The PDK used here is IHP SG13G2 with a modified .lib file: the timing, capacitance and power values were changed, while the .lef, .gds and wire RC files are unchanged. All results below are for the modified .lib, and differ from what the original PDK gives.

==> src/rtl/product_bcd_converter.sv <==
// product_bcd_converter: sequential double-dabble binary-to-packed-BCD converter, one bit per clock.
// Ports: clk/rst (sync, active-high); in_valid/in_ready/in_bin accept a binary operand;
// out_valid/out_ready/bcd_out return packed BCD ([3:0]=ones); busy is high while shifting.
module product_bcd_converter #(
  parameter int WIDTH  = 8,
  parameter int DIGITS = 3
) (
  input  logic                  clk,
  input  logic                  rst,
  input  logic                  in_valid,
  input  logic [WIDTH-1:0]      in_bin,
  output logic                  in_ready,
  output logic                  out_valid,
  input  logic                  out_ready,
  output logic [4*DIGITS-1:0]   bcd_out,
  output logic                  busy
);
  localparam int CW = $clog2(WIDTH + 1);
  localparam int BW = 4 * DIGITS;
  if (longint'(10) ** DIGITS <= (longint'(1) << WIDTH) - longint'(1)) begin : g_digits_chk
    $error("DIGITS too small to hold 2**WIDTH-1");
  end
  typedef enum logic [1:0] {IDLE, SHIFT, DONE} state_t;
  state_t state_q, state_d;
  logic [WIDTH-1:0] op_q, op_d;
  logic [BW-1:0] acc_q, acc_d, adj, bcd_q, bcd_d;
  logic [CW-1:0] cnt_q, cnt_d;
  logic ready_q, ready_d, valid_q, valid_d, busy_q, busy_d;
  // add-3 correction on every digit that would overflow past 9 after the shift
  always_comb begin
    adj = acc_q;
    for (int i = 0; i < DIGITS; i++)
      adj[4*i +: 4] = acc_q[4*i +: 4] >= 4'd5 ? acc_q[4*i +: 4] + 4'd3 : acc_q[4*i +: 4];
  end
  always_comb begin
    state_d = state_q;
    op_d    = op_q;
    acc_d   = acc_q;
    cnt_d   = cnt_q;
    bcd_d   = bcd_q;
    case (state_q)
      IDLE: if (in_valid) begin
        op_d    = in_bin;
        acc_d   = '0;
        cnt_d   = CW'(WIDTH);
        state_d = SHIFT;
      end
      SHIFT: begin
        {acc_d, op_d} = {adj, op_q} << 1;
        cnt_d = cnt_q - 1'b1;
        if (cnt_q == CW'(1)) begin
          state_d = DONE;
          bcd_d   = acc_d;
        end
      end
      DONE: if (out_ready) state_d = IDLE;
      default: state_d = IDLE;
    endcase
    // handshake outputs are registered images of the next state
    ready_d = state_d == IDLE;
    valid_d = state_d == DONE;
    busy_d  = state_d == SHIFT;
  end
  always_ff @(posedge clk) begin
    if (rst) begin
      state_q <= IDLE;
      op_q    <= '0;
      acc_q   <= '0;
      cnt_q   <= '0;
      bcd_q   <= '0;
      ready_q <= 1'b1;
      valid_q <= 1'b0;
      busy_q  <= 1'b0;
    end else begin
      state_q <= state_d;
      op_q    <= op_d;
      acc_q   <= acc_d;
      cnt_q   <= cnt_d;
      bcd_q   <= bcd_d;
      ready_q <= ready_d;
      valid_q <= valid_d;
      busy_q  <= busy_d;
    end
  end
  assign in_ready  = ready_q;
  assign out_valid = valid_q;
  assign busy      = busy_q;
  assign bcd_out   = bcd_q;
endmodule

==> config.mk <==
export PLATFORM = ihp-sg13g2
export DESIGN_NAME = product_bcd_converter
export DESIGN_NICKNAME = d
export VERILOG_FILES = /design/src/rtl/product_bcd_converter.sv
export SDC_FILE = /design/constraint.sdc
export NUM_CORES = 1
export LEC_CHECK = 0
export BUFFER_PORTS_ARGS = -buffer_cell sg13g2_buf_2
export CORE_MARGIN = 17
export CORE_UTILIZATION = 61
export DETAILED_ROUTE_END_ITERATION = 10
export LIB_FILES = /design/modified/sg13g2_stdcell_typ_1p20V_25C.lib
export PLACE_DENSITY_LB_ADDON = 0.2
export SLEW_MARGIN = 20
export SYNTH_ARGS = -nofsm -noshare
export SYNTH_HDL_FRONTEND = slang
export SYNTH_SLANG_ARGS = --single-unit
==> constraint.sdc <==
create_clock -name clk -period 1.4 [get_ports clk]
set_clock_uncertainty 0.05 [all_clocks]
set_input_delay 0 -clock clk [delete_from_list [all_inputs] [get_ports clk]]
set_output_delay 0 -clock clk [all_outputs]
set_load 0.05 [all_outputs]
==> ihp-sg13g2_excerpts/config.mk <==
# Excerpt of ihp-sg13g2/config.mk
# A value set with ?= is a default, which the design's own settings replace.
export DONT_USE_CELLS += \
sg13g2_lgcp_1 \
sg13g2_sighold \
sg13g2_slgcp_1 \
sg13g2_dfrbp_2
export CORE_MARGIN ?= 17.5
export PLACE_DENSITY ?= 0.65
export MIN_ROUTING_LAYER    ?= Metal2
export MAX_ROUTING_LAYER    ?= Metal5
==> ihp-sg13g2_excerpts/tech.lef <==
# Excerpt of ihp-sg13g2/lef/sg13g2_tech.lef
LAYER Metal1
  TYPE ROUTING ;
  DIRECTION HORIZONTAL ;
  PITCH 0.42 ;
  WIDTH 0.16 ;
END Metal1
LAYER Metal2
  TYPE ROUTING ;
  DIRECTION VERTICAL ;
  PITCH 0.48 ;
  WIDTH 0.20 ;
END Metal2
LAYER Metal3
  TYPE ROUTING ;
  DIRECTION HORIZONTAL ;
  PITCH 0.42 ;
  WIDTH 0.20 ;
END Metal3
LAYER Metal4
  TYPE ROUTING ;
  DIRECTION VERTICAL ;
  PITCH 0.48 ;
  WIDTH 0.20 ;
END Metal4
LAYER Metal5
  TYPE ROUTING ;
  DIRECTION HORIZONTAL ;
  PITCH 0.42 ;
  WIDTH 0.20 ;
END Metal5
# Excerpt of ihp-sg13g2/lef/sg13g2_stdcell.lef
SITE CoreSite
  CLASS CORE ;
  SIZE 0.48 BY 3.78 ;
END CoreSite
==> ihp-sg13g2_excerpts/setRC.tcl <==
# Excerpt of ihp-sg13g2/setRC.tcl
# Resistance in kohm and capacitance in pF, per um of wire. Final timing uses extracted values instead.
set_layer_rc -layer Metal2 -resistance 2.53519E-03 -capacitance 1.69121E-04
set_layer_rc -layer Metal3 -resistance 1.54329E-03 -capacitance 1.82832E-04
set_layer_rc -layer Metal4 -resistance 6.31424E-04 -capacitance 1.66454E-04
set_layer_rc -layer Metal5 -resistance 6.84051E-04 -capacitance 8.57431E-05
set_wire_rc -signal -resistance 2.07259E-03 -capacitance 1.73072E-04
set_wire_rc -clock -resistance 2.48603E-03 -capacitance 1.44812E-04
==> ihp-sg13g2_excerpts/modified/cells.lib <==
/* Modified .lib (not the original IHP SG13G2 values) */
/* Excerpt of the modified library that the flow read. It holds, for a selection of cell families,
   the type with the most instances after synthesis of run 1. It also covers part of the worst setup
   path after layout of run 1. Delay tables are given for some arcs of that path, cut to the rows
   and columns near its slews and loads. Further tables are examples, with their first few index
   points only. Everything else is left out. */
/* /design/modified/sg13g2_stdcell_typ_1p20V_25C.lib (modified) */
library (sg13g2_stdcell_typ_1p20V_25C) {
  delay_model : table_lookup;
  capacitive_load_unit (1,pf);
  leakage_power_unit : "1pW";
  time_unit : "1ns";
  voltage_unit : "1V";
  nom_voltage : 1.2;
  power_lut_template (POWER_7x7ds1) {
    variable_1 : input_transition_time;
    variable_2 : total_output_net_capacitance;
  }
  lu_table_template (TIMING_DELAY_7x7ds1) {
    variable_1 : input_net_transition;
    variable_2 : total_output_net_capacitance;
  }
  power_lut_template (passive_POWER_7x1ds1) {
    variable_1 : input_transition_time;
  }
  cell (sg13g2_a21oi_1) {
    area : 9.072;
    cell_leakage_power : 123.635;
    pin (Y) {
      direction : "output";
      function : "!((A1*A2)+B1)";
      timing () {
        related_pin : "A1";
        timing_sense : negative_unate;
        timing_type : combinational;
        cell_rise (TIMING_DELAY_7x7ds1) {
          index_1 ("0.0186, 0.0966");
          index_2 ("0.001, 0.0234");
          values ( \
            "0.0351826, 0.134027", \
            "0.0544859, 0.158371" \
          );
        }
      }
    }
    pin (A1) {
      direction : "input";
      capacitance : 0.0029235;
    }
    pin (A2) {
      direction : "input";
      capacitance : 0.00295801;
    }
    pin (B1) {
      direction : "input";
      capacitance : 0.00279194;
    }
  }
  cell (sg13g2_and2_1) {
    area : 9.072;
    cell_leakage_power : 188.526;
    pin (X) {
      direction : "output";
      function : "(A*B)";
      timing () {
        related_pin : "A";
        timing_sense : positive_unate;
        timing_type : combinational;
        cell_rise (TIMING_DELAY_7x7ds1) {
          index_1 ("0.0186, 0.0966");
          index_2 ("0.001, 0.0234");
          values ( \
            "0.0590048, 0.120223", \
            "0.0876536, 0.149738" \
          );
        }
      }
    }
    pin (A) {
      direction : "input";
      capacitance : 0.00231373;
    }
    pin (B) {
      direction : "input";
      capacitance : 0.00230787;
    }
  }
  cell (sg13g2_buf_1) {
    area : 7.2576;
    cell_leakage_power : 123.555;
    pin (X) {
      direction : "output";
      function : "A";
      timing () {
        related_pin : "A";
        timing_sense : positive_unate;
        timing_type : combinational;
        cell_rise (TIMING_DELAY_7x7ds1) {
          index_1 ("0.0186, 0.0966, 0.174");
          index_2 ("0.001, 0.0234, 0.039");
          values ( \
            "0.0616291, 0.142991, 0.197025", \
            "0.102888, 0.185043, 0.239165", \
            "0.128697, 0.211766, 0.265785" \
          );
        }
      }
    }
    pin (A) {
      direction : "input";
      capacitance : 0.00248973;
    }
  }
  cell (sg13g2_buf_2) {
    area : 9.072;
    pin (X) {
      direction : "output";
      function : "A";
      timing () {
        related_pin : "A";
        timing_sense : positive_unate;
        timing_type : combinational;
        cell_fall (TIMING_DELAY_7x7ds1) {
          index_1 ("0.0966, 0.174");
          index_2 ("0.001, 0.0468, 0.078");
          values ( \
            "0.120688, 0.198585, 0.242261", \
            "0.150266, 0.230525, 0.274391" \
          );
        }
      }
    }
    pin (A) {
      direction : "input";
      capacitance : 0.00288119;
    }
  }
  cell (sg13g2_dfrbpq_1) {
    area : 48.9888;
    cell_leakage_power : 929.139;
    pin (Q) {
      direction : "output";
      function : "IQ";
      timing () {
        related_pin : "CLK";
        timing_sense : non_unate;
        timing_type : rising_edge;
        cell_rise (TIMING_DELAY_7x7ds1) {
          index_1 ("0.0186, 0.0966");
          index_2 ("0.001, 0.0234, 0.039");
          values ( \
            "0.129739, 0.183891, 0.219844", \
            "0.160923, 0.215553, 0.251601" \
          );
        }
      }
    }
    pin (CLK) {
      direction : "input";
      capacitance : 0.00321283;
      internal_power () {
        rise_power (passive_POWER_7x1ds1) {
          index_1 ("0.0186, 0.0966, 0.174");
          values ( \
            "0.00927931, 0.00895482, 0.008977" \
          );
        }
      }
    }
    pin (D) {
      direction : "input";
      capacitance : 0.00164676;
    }
    pin (RESET_B) {
      direction : "input";
      capacitance : 0.00590053;
    }
    ff (IQ,IQN) {
      clear : "RESET_B'";
      clocked_on : "CLK";
      next_state : "D";
    }
  }
  cell (sg13g2_inv_1) {
    area : 5.4432;
    cell_leakage_power : 68.6735;
    pin (Y) {
      direction : "output";
      function : "!(A)";
      timing () {
        related_pin : "A";
        timing_sense : negative_unate;
        timing_type : combinational;
        cell_rise (TIMING_DELAY_7x7ds1) {
          index_1 ("0.0186, 0.0966");
          index_2 ("0.001, 0.0234");
          values ( \
            "0.0259115, 0.10697", \
            "0.0501901, 0.160498" \
          );
        }
      }
    }
    pin (A) {
      direction : "input";
      capacitance : 0.00275275;
    }
  }
  cell (sg13g2_mux2_1) {
    area : 18.144;
    cell_leakage_power : 216.778;
    pin (X) {
      direction : "output";
      function : "(!S*A0)+(S*A1)";
      timing () {
        related_pin : "A0";
        timing_sense : positive_unate;
        timing_type : combinational;
        cell_rise (TIMING_DELAY_7x7ds1) {
          index_1 ("0.0186, 0.0966, 0.174");
          index_2 ("0.001, 0.0234");
          values ( \
            "0.105757, 0.200291", \
            "0.153296, 0.248276", \
            "0.185647, 0.281822" \
          );
        }
      }
    }
    pin (A0) {
      direction : "input";
      capacitance : 0.00311422;
    }
    pin (A1) {
      direction : "input";
      capacitance : 0.00323076;
    }
    pin (S) {
      direction : "input";
      capacitance : 0.00565635;
    }
  }
  cell (sg13g2_nand2_1) {
    area : 7.2576;
    cell_leakage_power : 121.056;
    pin (Y) {
      direction : "output";
      function : "!(A*B)";
    }
    pin (A) {
      direction : "input";
      capacitance : 0.00320338;
    }
    pin (B) {
      direction : "input";
      capacitance : 0.00330571;
    }
  }
  cell (sg13g2_nand2_2) {
    area : 10.8864;
    pin (Y) {
      direction : "output";
      function : "!(A*B)";
      timing () {
        related_pin : "B";
        timing_sense : negative_unate;
        timing_type : combinational;
        cell_fall (TIMING_DELAY_7x7ds1) {
          index_1 ("0.0966, 0.174, 0.3294");
          index_2 ("0.001, 0.0468");
          values ( \
            "0.0653853, 0.193974", \
            "0.080628, 0.229941", \
            "0.099679, 0.288991" \
          );
        }
      }
    }
    pin (A) {
      direction : "input";
      capacitance : 0.0062067;
    }
    pin (B) {
      direction : "input";
      capacitance : 0.00634157;
    }
  }
  cell (sg13g2_nor2_1) {
    area : 7.2576;
    cell_leakage_power : 125.214;
    pin (Y) {
      direction : "output";
      function : "!(A+B)";
      timing () {
        related_pin : "A";
        timing_sense : negative_unate;
        timing_type : combinational;
        cell_rise (TIMING_DELAY_7x7ds1) {
          index_1 ("0.0186, 0.0966");
          index_2 ("0.001, 0.0234");
          values ( \
            "0.0423674, 0.174646", \
            "0.0662667, 0.20608" \
          );
        }
      }
      internal_power () {
        related_pin : "B";
        rise_power (POWER_7x7ds1) {
          index_1 ("0.0186, 0.0966");
          index_2 ("0.001, 0.0234, 0.039");
          values ( \
            "0.00203968, 0.00242118, 0.00242347", \
            "0.00196351, 0.00218989, 0.00222233" \
          );
        }
      }
    }
    pin (A) {
      direction : "input";
      capacitance : 0.00319271;
    }
    pin (B) {
      direction : "input";
      capacitance : 0.00306501;
    }
  }
  cell (sg13g2_nor3_1) {
    area : 9.072;
    pin (Y) {
      direction : "output";
      function : "!(A+B+C)";
      timing () {
        related_pin : "C";
        timing_sense : negative_unate;
        timing_type : combinational;
        cell_fall (TIMING_DELAY_7x7ds1) {
          index_1 ("0.0186, 0.0966, 0.174");
          index_2 ("0.001, 0.0234");
          values ( \
            "0.0241027, 0.0740401", \
            "0.0478976, 0.120637", \
            "0.0604084, 0.155325" \
          );
        }
      }
    }
    pin (A) {
      direction : "input";
      capacitance : 0.00316153;
    }
    pin (B) {
      direction : "input";
      capacitance : 0.00317337;
    }
    pin (C) {
      direction : "input";
      capacitance : 0.0030437;
    }
  }
  cell (sg13g2_o21ai_1) {
    area : 9.072;
    cell_leakage_power : 177.296;
    pin (Y) {
      direction : "output";
      function : "!((A1+A2)*B1)";
      timing () {
        related_pin : "A1";
        timing_sense : negative_unate;
        timing_type : combinational;
        cell_rise (TIMING_DELAY_7x7ds1) {
          index_1 ("0.0186, 0.0966, 0.174");
          index_2 ("0.001, 0.0234");
          values ( \
            "0.0507995, 0.169957", \
            "0.0724647, 0.194584", \
            "0.0865518, 0.215661" \
          );
        }
      }
      internal_power () {
        related_pin : "B1";
        rise_power (POWER_7x7ds1) {
          index_1 ("0.0186, 0.0966");
          index_2 ("0.001, 0.0234, 0.039");
          values ( \
            "0.00105295, 0.00137225, 0.00136751", \
            "0.00095759, 0.0012255, 0.00124973" \
          );
        }
      }
    }
    pin (A1) {
      direction : "input";
      capacitance : 0.00367499;
    }
    pin (A2) {
      direction : "input";
      capacitance : 0.00364125;
    }
    pin (B1) {
      direction : "input";
      capacitance : 0.0034985;
    }
  }
  cell (sg13g2_or2_1) {
    area : 9.072;
    cell_leakage_power : 158.555;
    pin (X) {
      direction : "output";
      function : "(A+B)";
      timing () {
        related_pin : "A";
        timing_sense : positive_unate;
        timing_type : combinational;
        cell_rise (TIMING_DELAY_7x7ds1) {
          index_1 ("0.0966, 0.174");
          index_2 ("0.001, 0.0234, 0.039");
          values ( \
            "0.124395, 0.212837, 0.270674", \
            "0.156271, 0.245869, 0.303651" \
          );
        }
      }
    }
    pin (A) {
      direction : "input";
      capacitance : 0.00237;
    }
    pin (B) {
      direction : "input";
      capacitance : 0.00220524;
    }
  }
  cell (sg13g2_tiehi) {
    area : 7.2576;
    cell_leakage_power : 76.0666;
    pin (L_HI) {
      direction : "output";
      function : "1";
    }
  }
  cell (sg13g2_xnor2_1) {
    area : 14.5152;
    cell_leakage_power : 253.197;
    pin (Y) {
      direction : "output";
      function : "!(A^B)";
      timing () {
        related_pin : "A";
        timing_sense : non_unate;
        timing_type : combinational;
        cell_rise (TIMING_DELAY_7x7ds1) {
          index_1 ("0.0186, 0.0966");
          index_2 ("0.001, 0.0234");
          values ( \
            "0.0609236, 0.208785", \
            "0.0917703, 0.244813" \
          );
        }
      }
    }
    pin (A) {
      direction : "input";
      capacitance : 0.00556557;
    }
    pin (B) {
      direction : "input";
      capacitance : 0.00503743;
    }
  }
}
(results with the modified .lib)
---- Cells and area after synthesis of run 1, for the excerpt's cell types ----
cells by type
  library cell      number  area (µm²)
  dfrbpq_1          39      1,910.6
  nor2_1            23      166.9
  nand2_1           22      159.7
  o21ai_1           21      190.5
  nor3_1            18      163.3
  a21oi_1           16      145.2
  inv_1             11      59.9
  and2_1            5       45.4
  or2_1             5       45.4
  buf_1             5       36.3
  mux2_1            2       36.3
  xnor2_1           2       29.0
  buf_2             2       18.1
  nand2_2           1       10.9
  tiehi             1       7.3
  other types (10)  36      415.0
  total             209     3,439.6

---- Worst setup path after layout of run 1, arc by arc ----
With extracted wires. A load is pins plus wire; the timer also models wire resistance, so a delay can differ from the table's value at that load.
launch
  path kind ............................... reg-to-reg
  launch clock arrival .................... 0.2898 ns
arcs
  library cell  timing arc  edges         input wire delay (ns)  input slew (ns)  fanout  load (pF)  arc delay (ns)
  dfrbpq_1      CLK to Q    rise to rise  0.0000                 0.0530           6       0.0252     0.2018
  buf_1         A to X      rise to rise  0.0004                 0.0899           5       0.0178     0.1608
  or2_1         A to X      rise to rise  0.0001                 0.1003           4       0.0224     0.2103
  nand2_2       B to Y      rise to fall  0.0002                 0.1311           8       0.0338     0.1706
  buf_2         A to X      fall to fall  0.0002                 0.1664           8       0.0391     0.2134
  nor2_1        A to Y      fall to rise  0.0002                 0.0929           1       0.0071     0.1031
  nor3_1        C to Y      rise to fall  0.0001                 0.0808           1       0.0056     0.0571
at the end point
  arrival ................................. 1.4082 ns
  data required time ...................... 1.5419 ns
  setup slack ............................. 0.1337 ns

(results with the modified .lib)
==> flow_summary.toml, run 1 <==
[routing]
wl_metal4_microns = 470
drt_iter0_markers = 177
drt-metal2-wl_microns = 3525
postRouteAntennaNets = 0
drc_errors = 0
drtPass1Iterations = 4
viasPerCell = 5.825
wire_per_inst_microns = 22.28
wl_metal3_microns = 2619
wl_microns = 6616
via_count = 1730

[cts]
cts_resized = 0
cts_buffer_depth = 2
clkLatencyLatePin_ns = 0.29
clk_pin_slew_ns = 0.05
numCtsBuffers = 9
root_buffer = "buf_4"
clkSinkCount = 39
cts_tree = "built"
cts.htree.levels = 3

[synthesis]
synth_cells = 209
yosysSeqAreaShare_pct = 55.55
synth_area_per_cell_sq_um = 16.46
synth_warnings = 1
yosysTopAreaCell = "dfrbpq_1"
synthTopCellsByArea = "dfrbpq_1, o21ai_1, nor2_1"
ys_seq_elements = 39
yosys.cell_types.count = 25
synth_area_sq_mm = 0.003440
synth_top_area_share_pct = 55.55

[worst_hold_path]
hp-class = "input port to flop"
min_path_cells = 4

[critical_path]
cp.depth = 6
reg2reg_depth = 6
worstSetupPathType = "flop to flop"
worst-path-buf-inv = 2
cp.required_ns = 1.54
crit_chain = "buf_1, or2_1, nand2_2, buf_2, nor2_1, nor3_1"
crit_path_max_incr_delay_ns = 0.21
cp_max_fo = 8
slowest_stage = "or2_1"
end_kind = "flop"
crit_family = "simple AND/OR/NAND/NOR gates"
worstPathArrival_ns = 1.41
worst_setup_path_start_kind = "flop"

[global_route]
grt_pass1_vias = 1719
antenna_found_initial = 0
grt_max_degree = 9
grt_first_pass_wirelength_microns = 10880
grt_overflow = 0
grtUsageTotal_pct = 8.380

[timing]
rsz0062_at_grt = "false"
worst_pin_slew_ns = 0.3374
finalSetupTns_ns = 0
setup_viol = 0
finalHoldViolCount = 0
max_clock_freq_ghz = 0.7897
post-route-period-util_pct = 90.45
drv_slew = 0
fin_crit_ns = 1.266
drv_fanout = 0
worst_hold_slack_ns = 0.04116
max_slew_margin_pct = 86.54

[die]
fp.dieArea_sq_mm = 0.01190
core_area_sq_mm = 0.005343
io_pins = 27
num_rows = 19
die_height_microns = 109.1
tapcell.inserted = 0
die_x_microns = 109.1
initial_core_util_pct = 64.38

[final_layout]
nNetsFinal = 310
drive_above_1_share_pct = 13.13
diodes = 0
syn2layout_area_growth_pct = 23.73

[place]
gp_congestion = 0.4551
dp_hpwl_microns = 4718
io_buffers = 26

[power]
ir_worst_vdd_uv = 4428
p_comb_share_pct = 9.5
pwr-share-clk_pct = 20.6
power_switching_uw = 415.7
power_per_cell_area_mw_per_mm2 = 445.5
p_leak_nw = 126.2
p_seq_share_pct = 69.9
switching_share_pct = 21.92
intPower_mw = 1.481

[job]
max_cap_violations = 0

[status]
outcome = "complete, no violations"
==> kinds of logic (layout without fill, tap and decap cells) <==
logic type      count (synthesis)  count (layout)  synth area share (%)
xor+xnor                        2               2                0.8440
other cells                     1              39                0.2110
flops                          39              39                 55.55
buf+inv                        19              69                 4.009
compound gates                 58              58                 17.13
mux                             2               2                 1.055
simple gates                   88              88                 21.21
==> placed cells by master (no fill, tap or decap), drive strengths merged, types with 3 or more instances in the layout <==
cell         count
a21oi           16
a221oi           6
a22oi           13
and2             5
buf             49
dfrbpq          39
dlygate4sd3      9
inv             11
nand2           23
nand2b           7
nand3            3
nor2            23
nor3            18
o21ai           21
or2              5
tiehi           39
==> worst paths after layout <==
check             startpoint    endpoint  slack [ns]
setup / recovery  state_q[0]     op_q[2]        0.13
hold / removal     in_bin[2]     op_q[2]        0.04
setup reg to reg  state_q[0]     op_q[2]        0.13
hold reg to reg   bcd_out[0]  bcd_out[0]        0.20
==> power groups by stage <==
| stage | combinational [mW] | clock (mW) | sequential (mW) |
|---|---|---|---|
| floorplan | 0.0955 | 0 | 1.36 |
| global route | 0.202 | 0.446 | 1.33 |
| detailed placement | 0.161 | 0 | 1.34 |
| finish | 0.180 | 0.391 | 1.33 |
| CTS | 0.171 | 0.405 | 1.32 |
| global placement | 0.157 | 0 | 1.34 |
==> flip-flops by register name, indices dropped and copies added (netlist names) <==
| register | count |
|---|---|
| acc_q | 12 |
| bcd_out | 12 |
| op_q | 8 |
| cnt_q | 4 |
| state_q | 2 |
| in_ready | 1 |
==> layer usage <==
layer	global-route usage (%)	part of all wire, %
Metal5	0	0
Metal4	0.1211	7.1
Metal3	11.68	40
Metal2	23.37	53
==> synth_stat cells (all sizes together) <==
master,instances
tiehi,1
o21ai,21
xnor2,2
nand2b,7
nor2b,2
and3,1
or2,5
a21oi,16
dfrbpq,39
nand3,3
a21o,2
buf,8
a22oi,13
nor2,23
nor3,18
mux2,2
nand2,23
a221oi,6
or3,1
inv,11
and2,5
==> through the flow <==
stage               total power, mW  area, sq um  std cells  utilization, %  worst slack, ns
floorplan                     1.458         3716        247               -           0.2455
global route                  1.976         4257        297           79.66          0.06870
CTS                           1.900         4257        297           79.66           0.1813
finish                        1.897         4257        297           79.66           0.1337
detailed placement            1.506         3970        278           74.30           0.2002
global placement              1.499         3970        278           74.30           0.2525
==> area by class of cell <==
type,instances,area [sq um]
inverter,11,59.88
fill,224,1087
sequential,39,1911
clock buffer,10,139.7
timing repair buffer,48,479.0
tie,39,283.0
multi-input combinational,150,1384
==> what timing repair did <==
action / CTS / global route
hold endpoints to repair: 14 / 0
hold buffers: 9 / 0
setup buffers: 0 / 0
==> worst register-to-register path, delay by kind of cell, from the launching register on <==
| family | cells | stage delay (ns) |
|---|---|---|
| buffers and inverters | 2 | 0.37 |
| flip-flops | 1 | 0.20 |
| AND/OR/NAND/NOR | 4 | 0.54 |
Power figures use the tool's default switching activity.
==> inputs of run 2 (changes only) <==
--- a/config.mk
+++ b/config.mk
@@ -6,6 +6,7 @@
 export NUM_CORES = 1
 export LEC_CHECK = 0
 export BUFFER_PORTS_ARGS = -buffer_cell sg13g2_buf_2
+export CORE_ASPECT_RATIO = 0.7
 export CORE_MARGIN = 17
 export CORE_UTILIZATION = 61
 export DETAILED_ROUTE_END_ITERATION = 10
(results with the modified .lib)
==> flow_summary.toml, run 2 (synthesis gave the netlist of run 1 again) <==
[timing]
worst_pin_slew_ns = 0.3533
rsz0062_at_grt = "false"
max_clock_freq_ghz = 0.8548
max_slew_margin_pct = 85.91
setup_viol = 0
worst_hold_slack_ns = 0.06824
drv_slew = 0
post-route-period-util_pct = 83.56
finalHoldViolCount = 0
fin_crit_ns = 1.170
drv_fanout = 0
finalSetupTns_ns = 0

[global_route]
antenna_found_initial = 0
grtUsageTotal_pct = 7.443
grt_overflow = 0
grt_pass1_vias = 1771
grt_max_degree = 9
grt_first_pass_wirelength_microns = 10080

[routing]
postRouteAntennaNets = 0
drtPass1Iterations = 4
wire_per_inst_microns = 20.20
drt_iter0_markers = 41
drt-metal2-wl_microns = 3216
drc_errors = 0
wl_metal4_microns = 97
wl_microns = 6040
highest_layer = "Metal4"
via_count = 1645
viasPerCell = 5.502
wl_metal3_microns = 2726

[place]
io_buffers = 26
dp_hpwl_microns = 4654
gp_congestion = 0.4688
placement.cell_area_sq_mm = 0.003975

[die]
io_pins = 27
initial_core_util_pct = 63.71
tapcell.inserted = 0
fp.dieArea_sq_mm = 0.01198
die_x_microns = 123.8
num_rows = 16
core_area_sq_mm = 0.005400
die_height_microns = 96.83

[critical_path]
cp_max_fo = 8
reg2reg_depth = 5
crit_chain = "buf_1, nand2b_1, mux2_1, nor2_1, nor3_1"
worstSetupPathType = "flop to flop"
crit_path_max_incr_delay_ns = 0.27
worstPathArrival_ns = 1.31
end_kind = "flop"
cp.required_ns = 1.54
slowest_stage = "mux2_1"
worst_setup_path_start_kind = "flop"

[worst_hold_path]
min_path_cells = 4
hp-class = "input port to flop"

[final_layout]
syn2layout_area_growth_pct = 24.37
drive_above_1_share_pct = 12.71
nFillCells = 228
final_cell_mix = "dfrbpq_1, tiehi, buf_2"
nNetsFinal = 312
design_area_sq_mm = 0.004278
diodes = 0

[cts]
clkLatencyLatePin_ns = 0.30
cts_setup_buffers = 0
numCtsBuffers = 9
cts_buffer_depth = 2
cts_tree = "built"
clkSinkCount = 39
root_buffer = "buf_4"
cts.htree.levels = 3
clk_pin_slew_ns = 0.06

[power]
p_leak_nw = 130.3
power_per_cell_area_mw_per_mm2 = 441.2
ir_worst_vdd_uv = 4285
p_total_mw = 1.888

[job]
max_cap_violations = 0

[status]
outcome = "complete, no violations"
-- run 2: per-layer routing --
layer   vias to the layer above  global-route usage, %
Metal1                      899                      -
Metal2                      725                  18.69
Metal3                       21                  12.04
Metal4                        0                      0
Metal5                        -                      0
-- run 2: final cells by class --
cell class,instances,area [sq um],share of cell area [%]
clock buffer,10,139.7,3.265
tie,39,283.0,6.616
sequential,39,1911,44.66
inverter,11,59.88,1.399
multi-input combinational,150,1384,32.36
timing repair buffer,50,500.8,11.70
-- run 2: per-stage QoR --
step / cells / util [%] / setup WS (ns)
after detailed placement: 279 / 73.62 / 0.2674
after global placement: 279 / 73.62 / 0.2930
after floorplan: 247 / - / 0.2455
final: 299 / 79.23 / 0.2301
after global routing: 299 / 79.23 / 0.1259
after CTS: 299 / 79.23 / 0.2466
-- run 2: final timing paths --
check             start         end  slack (ns)
max          state_q[0]     op_q[2]        0.23
min            in_valid  state_q[0]        0.07
max reg2reg  state_q[0]     op_q[2]        0.23
min reg2reg     op_q[2]     op_q[2]        0.20
-- run 2: power by group --
| group | switching [mW] | internal, mW | total (mW) |
|---|---|---|---|
| Clock | 0.259 | 0.127 | 0.386 |
| Combinational | 0.127 | 0.0487 | 0.176 |
| Sequential | 0.0199 | 1.31 | 1.33 |
-- run 2: worst max-delay path, delay by kind of cell (launching register included) --
| kind | cells | cell delay [ns] |
|---|---|---|
| buffers and inverters | 1 | 0.15 |
| and+or+nand+nor | 3 | 0.38 |
| DFF | 1 | 0.22 |
| muxes | 1 | 0.27 |
-- run 2: what timing repair did --
action | in CTS | in global routing
endpoints found under the hold margin | 16 | 0
resized for setup | 0 | 0
hold buffers | 10 | 0
==> inputs of run 3 (changes only) <==
--- a/config.mk
+++ b/config.mk
@@ -5,10 +5,11 @@
 export SDC_FILE = /design/constraint.sdc
 export NUM_CORES = 1
 export LEC_CHECK = 0
+export ABC_AREA = 1
 export BUFFER_PORTS_ARGS = -buffer_cell sg13g2_buf_2
 export CORE_ASPECT_RATIO = 0.7
 export CORE_MARGIN = 17
-export CORE_UTILIZATION = 61
+export CORE_UTILIZATION = 51
 export DETAILED_ROUTE_END_ITERATION = 10
 export LIB_FILES = /design/modified/sg13g2_stdcell_typ_1p20V_25C.lib
 export PLACE_DENSITY_LB_ADDON = 0.2
==> constraint.sdc (replaced) <==
create_clock -name clk -period 1.05 [get_ports clk]
set_clock_uncertainty 0.05 [all_clocks]
set_input_delay 0 -clock clk [delete_from_list [all_inputs] [get_ports clk]]
set_output_delay 0 -clock clk [all_outputs]
set_load 0.05 [all_outputs]
(results with the modified .lib)
==> flow_summary.toml, run 3 <==
[status]
outcome = "complete, no violations"

[timing]
drv_fanout = 0
fin_crit_ns = 1.048
finalHoldViolCount = 0
worst_pin_slew_ns = 0.2472
post-route-period-util_pct = 99.85
drv_slew = 0
max_slew_margin_pct = 90.14
max_clock_freq_ghz = 0.9538
rsz0062_at_grt = "true"
setup_viol = 0

[synthesis]
synth_area_per_cell_sq_um = 16.09
yosysTopAreaCell = "dfrbpq_1"
synth_warnings = 1
synth_cells = 213
synthTopCellsByArea = "dfrbpq_1, a21oi_1, o21ai_1"
synth_common_cells = "dfrbpq_1, a21oi_1, o21ai_1"
yosys.cell_types.count = 25
synth_area_sq_mm = 0.003427
yosysMostFrequentCell = "dfrbpq_1"
ys_seq_elements = 39
synth_top_area_share_pct = 55.75
yosysSeqAreaShare_pct = 55.75
synth_ff_type = "dfrbpq_1"

[power]
p_seq_share_pct = 67.9
p_total_mw = 2.611
switching_share_pct = 22.62
power_per_cell_area_mw_per_mm2 = 581.4
p_leak_nw = 184.5
ir_worst_vdd_uv = 3137
intPower_mw = 2.020
p_comb_share_pct = 9.9
power_switching_uw = 590.6
pwr-share-clk_pct = 22.2

[die]
die_height_microns = 102.6
core_area_sq_mm = 0.006261
tapcell.inserted = 0
io_pins = 27
fp.dieArea_sq_mm = 0.01354
num_rows = 17
die_x_microns = 132.0
initial_core_util_pct = 54.74

[routing]
via_count = 1657
drc_errors = 0
drt-metal2-wl_microns = 3307
wl_microns = 5996
wl_metal3_microns = 2593
viasPerCell = 5.211
postRouteAntennaNets = 0
drtPass1Iterations = 4
wire_per_inst_microns = 18.86
wl_metal4_microns = 95
drt_iter0_markers = 127

[global_route]
grt_first_pass_wirelength_microns = 9482
grtUsageTotal_pct = 6.325
antenna_found_initial = 0
grt_overflow = 0
grt_max_degree = 9
grt_pass1_vias = 1605

[cts]
cts_tree = "built"
clkSinkCount = 39
cts_buffer_depth = 2
clkLatencyLatePin_ns = 0.30
numCtsBuffers = 9
root_buffer = "buf_4"
cts.htree.levels = 3
clk_pin_slew_ns = 0.06

[final_layout]
nNetsFinal = 325
drive_above_1_share_pct = 18.55
diodes = 0
mostFrequentLayoutCell = "tiehi"
syn2layout_area_growth_pct = 31.02
nFillCells = 304
postLayoutCoreUtil_pct = 71.72
final_cell_mix = "tiehi, a21oi_1, dfrbpq_1"

[worst_hold_path]
hp-class = "input port to flop"
min_path_cells = 5

[critical_path]
end_kind = "flop"
worst_setup_path_start_kind = "flop"
reg2reg_depth = 8
worstSetupPathType = "flop to flop"
cp_max_fo = 8
cp.required_ns = 1.20
worstPathArrival_ns = 1.20

[place]
dp_hpwl_microns = 4441
io_buffers = 26
gp_congestion = 0.4846

[job]
max_cap_violations = 0
-- run 3: cell types whose count changed in the layout (fill, tap and decap cells not counted), sizes merged, moves of 7 or more --
cell   before  now
buf        50   67
a21oi      16   38
nor2       23   15
nor3       18    5
inv        11   29
o21ai      21   28
-- run 3: metal layers --
metal / global-route usage (%) / vias up / part of all wire (%)
Metal1: - / 916 / -
Metal3: 9.586 / 29 / 43
Metal2: 16.61 / 712 / 55
Metal5: 0 / - / 0
Metal4: 0 / 0 / 1.6
-- run 3: logic make-up (layout without fill, tap and decap cells) --
family	Yosys count	after routing	share of synthesized area, %
xor+xnor	2	2	0.8471
buf+inv	39	106	8.630
simple gates	56	56	13.92
flops	39	39	55.75
compound gates	76	76	20.64
other cells	1	39	0.2118
-- run 3: cell type report --
cell class	count	area, sq um	share of cell area (%)
clock buffer	16	183.3	4.081
timing repair buffer	61	722.1	16.08
tie	39	283.0	6.303
multi-input combinational	134	1214	27.03
inverter	29	174.2	3.879
sequential	39	1914	42.63
-- run 3: per-stage QoR --
stage | TNS [ns] | setup WS (ns) | hold slack (ns) | instance area [sq um] | cells
after floorplan | 0 | 0.01634 | 0.04533 | 3705 | 251
final | 0 | 0.001545 | 0.005018 | 4491 | 318
after global routing | -0.4164 | -0.05697 | 0.01193 | 4491 | 318
after global placement | 0 | 0.06283 | 0.1241 | 4021 | 286
after detailed placement | 0 | 0.03656 | 0.1212 | 4021 | 286
after CTS | 0 | 0.01373 | 0.008129 | 4367 | 312
-- run 3: power by group through the flow --
stage          clock network, mW  logic (mW)  registers, mW
6_report                   0.579       0.259           1.77
5_1_grt                    0.650       0.289           1.77
4_1_cts                    0.594       0.244           1.77
3_5_place_dp                   0       0.231           1.80
3_3_place_gp                   0       0.225           1.80
2_1_floorplan                  0       0.117           1.84
-- run 3: final timing paths --
| kind | startpoint | endpoint | slack [ns] |
|---|---|---|---|
| setup / recovery | state_q[0] | bcd_out[2] | 0.002 |
| hold reg to reg | op_q[7] | bcd_out[0] | 0.21 |
| setup reg to reg | state_q[0] | bcd_out[2] | 0.002 |
| hold / removal | in_valid | cnt_q[3] | 0.005 |
-- run 3: critical path, stage by stage (launching register included) --
cell	delay (ns)
dfrbpq_2	0.18
inv_4	0.04
nor3_2	0.08
nand2b_2	0.09
nor2_2	0.15
buf_8	0.15
buf_16	0.09
o21ai_1	0.05
nor2_1	0.06
-- run 3: repair_timing --
action / 4_1_cts / 5_1_grt
endpoints found under the setup margin: 0 / 25
gates resized for setup: 0 / 8
setup buffers: 0 / 6
hold buffers: 10 / 0
endpoints found under the hold margin: 13 / 0
